===== src/rtl/speaker_ctl_pkg.sv =====
// Shared constants and types for the I2S speaker controller.
// All divider taps come from a single free-running 9-bit frame counter.
package speaker_ctl_pkg;

    localparam int unsigned SCK_DIV    = 16;
    localparam int unsigned FRAME_CLKS = 512;
    localparam int unsigned MCLK_BIT   = 1;
    localparam int unsigned SCK_BIT    = 3;
    localparam int unsigned LRCK_BIT   = 8;
    localparam int unsigned LATCH_CNT  = FRAME_CLKS - 1;

    typedef logic [15:0] sample_t;

    function automatic sample_t mute_gate(input sample_t s, input logic mute);
        return mute ? '0 : s;
    endfunction

endpackage


===== src/rtl/speaker_ctl_if.sv =====
// Sample-in / I2S-out bundle between the tone generator, the controller and the DAC pins.
interface speaker_ctl_if #(
    parameter int unsigned SAMPLE_W = 16
);

    logic [SAMPLE_W-1:0] audio_left;
    logic [SAMPLE_W-1:0] audio_right;
    logic                mute;
    logic                audio_mclk;
    logic                audio_lrck;
    logic                audio_sck;
    logic                audio_sdin;
    logic                sample_tick;

    modport master (
        output audio_left, audio_right, mute,
        input  audio_mclk, audio_lrck, audio_sck, audio_sdin, sample_tick
    );

    modport slave (
        input  audio_left, audio_right, mute,
        output audio_mclk, audio_lrck, audio_sck, audio_sdin, sample_tick
    );

endinterface


===== src/rtl/speaker_clk_gen.sv =====
// Frame counter for the I2S link: MCLK/SCK/LRCK are raw counter bits, plus
// the once-per-frame latch strobe and the end-of-slot strobe.
module speaker_clk_gen
    import speaker_ctl_pkg::*;
#(
    parameter int unsigned CNT_W = 9
) (
    input  logic clk,
    input  logic rst_n,
    output logic mclk,
    output logic sck,
    output logic lrck,
    output logic latch,
    output logic slot_end
);

    localparam int unsigned SLOT_W = $clog2(SCK_DIV);

    logic [CNT_W-1:0] div_cnt;

    always_ff @(posedge clk or negedge rst_n) begin
        if (!rst_n) begin
            div_cnt <= '0;
        end else begin
            div_cnt <= div_cnt + 1'b1;
        end
    end

    assign mclk     = div_cnt[MCLK_BIT];
    assign sck      = div_cnt[SCK_BIT];
    assign lrck     = div_cnt[LRCK_BIT];
    assign latch    = (div_cnt == CNT_W'(LATCH_CNT));
    assign slot_end = (div_cnt[SLOT_W-1:0] == '1);

endmodule


===== src/rtl/speaker_ctl.sv =====
// Latches one stereo sample pair per 512-clk frame and serialises it as
// I2S (MSB first, one-slot delay) towards the external DAC.
module speaker_ctl
    import speaker_ctl_pkg::*;
#(
    parameter int unsigned SAMPLE_W = 16,
    parameter int unsigned CNT_W    = 9
) (
    input  logic clk,
    input  logic rst_n,
    speaker_ctl_if.slave bus
);

    localparam int unsigned FRAME_W = 2 * SAMPLE_W;

    logic               latch;
    logic               slot_end;
    logic [FRAME_W-1:0] shreg;
    logic               sdin;

    speaker_clk_gen #(
        .CNT_W (CNT_W)
    ) u_clk_gen (
        .clk      (clk),
        .rst_n    (rst_n),
        .mclk     (bus.audio_mclk),
        .sck      (bus.audio_sck),
        .lrck     (bus.audio_lrck),
        .latch    (latch),
        .slot_end (slot_end)
    );

    // At the latch edge the shifter has been shifted 31 times, so its MSB is
    // the previous frame's right LSB: that bit lands in slot 0 while the new
    // pair is loaded, which is exactly the I2S one-slot delay.
    always_ff @(posedge clk or negedge rst_n) begin
        if (!rst_n) begin
            shreg <= '0;
            sdin  <= 1'b0;
        end else if (slot_end) begin
            sdin <= shreg[FRAME_W-1];
            if (latch) begin
                shreg <= {mute_gate(bus.audio_left, bus.mute),
                          mute_gate(bus.audio_right, bus.mute)};
            end else begin
                shreg <= {shreg[FRAME_W-2:0], 1'b0};
            end
        end
    end

    assign bus.audio_sdin  = sdin;
    assign bus.sample_tick = latch;

endmodule


===== src/flat_wrapper.sv =====
// flat-port wrapper written by rule: the top's interface ports become plain ports
module speaker_ctl_flat import speaker_ctl_pkg::*;
#(
    parameter int unsigned SAMPLE_W = 16,
    parameter int unsigned CNT_W    = 9
)
  (clk, rst_n, bus_audio_left, bus_audio_right, bus_mute, bus_audio_mclk, bus_audio_lrck, bus_audio_sck, bus_audio_sdin, bus_sample_tick);
  speaker_ctl_if #(.SAMPLE_W(SAMPLE_W)) bus_i ();
  input  logic clk;
  input  logic rst_n;
  input wire logic [$bits(bus_i.audio_left)-1:0] bus_audio_left;
  input wire logic [$bits(bus_i.audio_right)-1:0] bus_audio_right;
  input wire logic [$bits(bus_i.mute)-1:0] bus_mute;
  output wire logic [$bits(bus_i.audio_mclk)-1:0] bus_audio_mclk;
  output wire logic [$bits(bus_i.audio_lrck)-1:0] bus_audio_lrck;
  output wire logic [$bits(bus_i.audio_sck)-1:0] bus_audio_sck;
  output wire logic [$bits(bus_i.audio_sdin)-1:0] bus_audio_sdin;
  output wire logic [$bits(bus_i.sample_tick)-1:0] bus_sample_tick;
  assign bus_i.audio_left = bus_audio_left;
  assign bus_i.audio_right = bus_audio_right;
  assign bus_i.mute = bus_mute;
  assign bus_audio_mclk = bus_i.audio_mclk;
  assign bus_audio_lrck = bus_i.audio_lrck;
  assign bus_audio_sck = bus_i.audio_sck;
  assign bus_audio_sdin = bus_i.audio_sdin;
  assign bus_sample_tick = bus_i.sample_tick;
  speaker_ctl #(.SAMPLE_W(SAMPLE_W), .CNT_W(CNT_W)) u_core (.clk(clk), .rst_n(rst_n), .bus(bus_i));
endmodule

===== config.mk =====
export PLATFORM = ihp-sg13g2
export DESIGN_NAME = speaker_ctl_flat
export DESIGN_NICKNAME = d
export VERILOG_FILES = /design/src/rtl/speaker_ctl_pkg.sv /design/src/rtl/speaker_ctl_if.sv /design/src/rtl/speaker_clk_gen.sv /design/src/rtl/speaker_ctl.sv /design/src/flat_wrapper.sv
export SDC_FILE = /design/constraint.sdc
export NUM_CORES = 1
export LEC_CHECK = 0
export BUFFER_PORTS_ARGS = -buffer_cell sg13g2_buf_4
export CORE_MARGIN = 20
export CORE_UTILIZATION = 50
export DETAILED_ROUTE_END_ITERATION = 12
export HOLD_SLACK_MARGIN = 0.02
export MAX_ROUTING_LAYER = Metal4
export PLACE_DENSITY = 0.75
export SETUP_SLACK_MARGIN = 0.4
export SYNTH_ARGS = -nofsm -noshare
export SYNTH_HDL_FRONTEND = slang
export SYNTH_SLANG_ARGS = --single-unit

===== constraint.sdc =====
create_clock -name clk -period 1.63 [get_ports clk]
set_clock_uncertainty 0.1 [all_clocks]
set_input_delay 0.0815 -clock clk [delete_from_list [all_inputs] [get_ports clk]]
set_output_delay 0.0815 -clock clk [all_outputs]
set_load 0.01 [all_outputs]

==> flow_summary_export.csv <==
group,metric,value,unit
setup_path,cp.arrival,1260,ps
setup_path,end_kind,"register",
power_and_ir_drop,p_sw_share,15.1,%
setup_path,crit_type,"register to register",
floorplan,num_tap_cells,0,
finish,drive_above_1_share,21.6,%
flow_run,maxCapViolations,0,
worst_hold_path,min_path_type,"input port to register",
sta,timing.final.crit_share,76.5,%
sta,drv_fanout,0,
route,firstDrtPassIters,4,
power_and_ir_drop,p_per_area,404,nW/µm²
setup_path,worst-path-buf-inv,3,
logic_synthesis,syn_inst,202,
floorplan,placementRows,21,
logic_synthesis,ys_seq_area_share,57.9,%
route,wl_per_cell,22.1,µm
power_and_ir_drop,p_sw,310,µW
floorplan,dieArea,15400,µm²
sta,hold_violations,0,
setup_path,cp-start-kind,"register",
logic_synthesis,yosysWarnings,1,
cts,ctsLongestPathBuffers,2,
grt,grt_max_degree,9,
setup_path,worstPathMaxFanout,7,
power_and_ir_drop,leakage,0.145,µW
power_and_ir_drop,p_seq_share,69.6,%
setup_path,crit_path_top_delay_cell,"dfrbpq_2",
route,wl_metal3,2.75,mm
cts,root_buffer,"buf_4",
floorplan,coreArea,6670,µm²
cts,numCtsBuffers,9,
grt,grt_usage,8.77,%
logic_synthesis,synthFlopType,"dfrbpq_1",
logic_synthesis,syn_area,3550,µm²
route,wl,6.97,mm
power_and_ir_drop,p_int,1740,µW
cts,path_clk_slew,50,ps
route,viasPerCell,5.34,
finish,design_area,5070,µm²
power_and_ir_drop,power_frac_comb,7.6,%
logic_synthesis,synthTopCellsByArea,"dfrbpq_1 (58%), a21o_1 (11%), o21ai_1 (8.2%)",
placement,placed_cell_area,4130,µm²
cts,clkSinkCount,42,
sta,drv_slew,0,
setup_path,crit_family,"buffers and inverters",
finish,syn_to_final_growth,42.8,%
sta,worst_pin_slew,255,ps
placement,numPortBuffers,39,
sta,grt_setup_unrepaired,"true",
floorplan,ioPinCount,40,
power_and_ir_drop,power.total,2050,µW
floorplan,start_util,53.3,%
floorplan,die_width,124,µm
logic_synthesis,synth_top_area_share,57.9,%
sta,tns,0,ps
grt,overflow,0,
route,drt_iter0_markers,57,
cts,cts_tree,"built",
cts,h-tree-depth,3,
logic_synthesis,ys_ff_latch,42,
setup_path,cp.depth,6,
cts,insertion_delay,230,ps
logic_synthesis,synth.avg_cell_area,17.6,µm²
logic_synthesis,synth_top_area_cell,"dfrbpq_1",
setup_path,critical_path.cell_chain,"nand4_1, buf_1, nor4_2, buf_2, buf_8, a21o_1",
sta,relSlewSlack,89.8,%
route,dr_wl_metal4,109,µm
grt,antenna_found_initial,0,
power_and_ir_drop,p_clk_share,22.8,%
power_and_ir_drop,vdd_drop_max,4.40,mV
route,wl_metal2,4.11,mm
finish,final_common_cell,"buf_4",
setup_path,reg2reg_depth,6,
sta,setup_viol_count_final,0,
finish,final_cell_mix,"buf_4 (50), inv_1 (39), dfrbpq_1 (38)",
grt,grt_pass1_vias,1722,
route,drc,0,
route,antenna_left,0,
placement,gp_congestion,0.618,
grt,grt_pass1_wl,10.9,mm
worst_hold_path,worstHoldPathCells,5,
finish,n_antenna_cell,0,
route,num_vias,1681,
sta,timing.fmax,802,MHz
logic_synthesis,ys_types,19,
setup_path,required,1640,ps
setup_path,slowest_delay,220,ps
placement,dp_hpwl,4.58,mm
logic_synthesis,syn_nets,237,
status,status,"finished clean",
sta,period_minus_slack,1250,ps
floorplan,die_h,124,µm
finish,nNetsFinal,345,
[registers in the layout, indices dropped and copies added, names as in the netlist]
| register | flops |
|---|---|
| u_core.bus.audio_sdin | 1 |
| u_core.shreg | 32 |
| u_core.u_clk_gen.div_cnt | 9 |
[logic make-up (layout without fill, tap and decap cells)]
family	Yosys count	in the layout	share of synthesized area, %
flops	42	42	57.9
simple gates	43	43	9.70
compound gates	64	64	19.6
mux	1	1	0.511
buf+inv	44	157	9.04
xor+xnor	8	8	3.27
[path summary, 6_finish.rpt]
kind / end / startpoint / slack (ps)
setup / recovery: u_core.shreg[2] / u_core.u_clk_gen.div_cnt[1] / 380
hold / removal: u_core.shreg[16] / bus_mute / 160
setup reg to reg: u_core.shreg[2] / u_core.u_clk_gen.div_cnt[1] / 380
hold reg to reg: u_core.u_clk_gen.div_cnt[7] / u_core.u_clk_gen.div_cnt[7] / 200
max in group asynchronous: u_core.shreg[4] / rst_n / 770
min in group asynchronous: u_core.shreg[12] / rst_n / 330
[per-layer routing]
metal	track usage, %	vias up	part of all wire, %
Metal1	-	907	-
Metal2	17.5	743	59
Metal3	8.84	31	39
Metal4	0	0	1.6
Metal5	-	-	0
[worst reg2reg max path, delay by kind of cell, from the launching register on]
kind            cells  stage delay, ps
flops               1             220
buf+inv             3             380
simple gates        2             340
compound gates      1             100
[layout make-up]
class	instances	area, µm²
Sequential cell	42	2060
Fill cell	281	1590
Timing Repair Buffer	108	1470
Multi-Input combinational cell	116	1180
Inverter	33	180
Clock buffer	10	138
Clock inverter	6	32.7
[cell usage after synthesis, types with 2 or more instances]
| library cell | n |
|---|---|
| buf_2 | 3 |
| o21ai_1 | 32 |
| nand3_1 | 3 |
| xor2_1 | 2 |
| buf_8 | 3 |
| nand2_1 | 35 |
| inv_1 | 33 |
| dfrbpq_1 | 42 |
| buf_1 | 4 |
| xnor2_1 | 6 |
| a21o_1 | 31 |
[power groups by stage]
stage	Combinational [µW]	Sequential, µW	Clock [µW]
2_1_floorplan	35.6	1440	0
3_3_place_gp	102	1440	0
3_5_place_dp	105	1440	0
4_1_cts	156	1430	469
5_1_grt	170	1430	512
6_report	157	1430	468
[stage by stage]
step                setup slack, ps  utilization (%)  instances  hold slack, ps
detailed placement              254             61.9        250             169
finish                          383             76.1        315             164
global placement                263             61.9        250             166
CTS                             402             73.6        306             187
global route                    307             76.1        315             156
floorplan                       404                -        202            78.5
[timing repair]
| action | CTS | global route |
|---|---|---|
| setup endpoints to repair | 25 | 34 |
| hold buffers | 33 | 0 |
| gates resized for setup | 9 | 18 |
| pin swaps | 5 | 20 |
| setup buffers | 7 | 9 |
| endpoints found under the hold margin | 35 | 0 |
No activity file was read; power rests on OpenSTA's default activity.
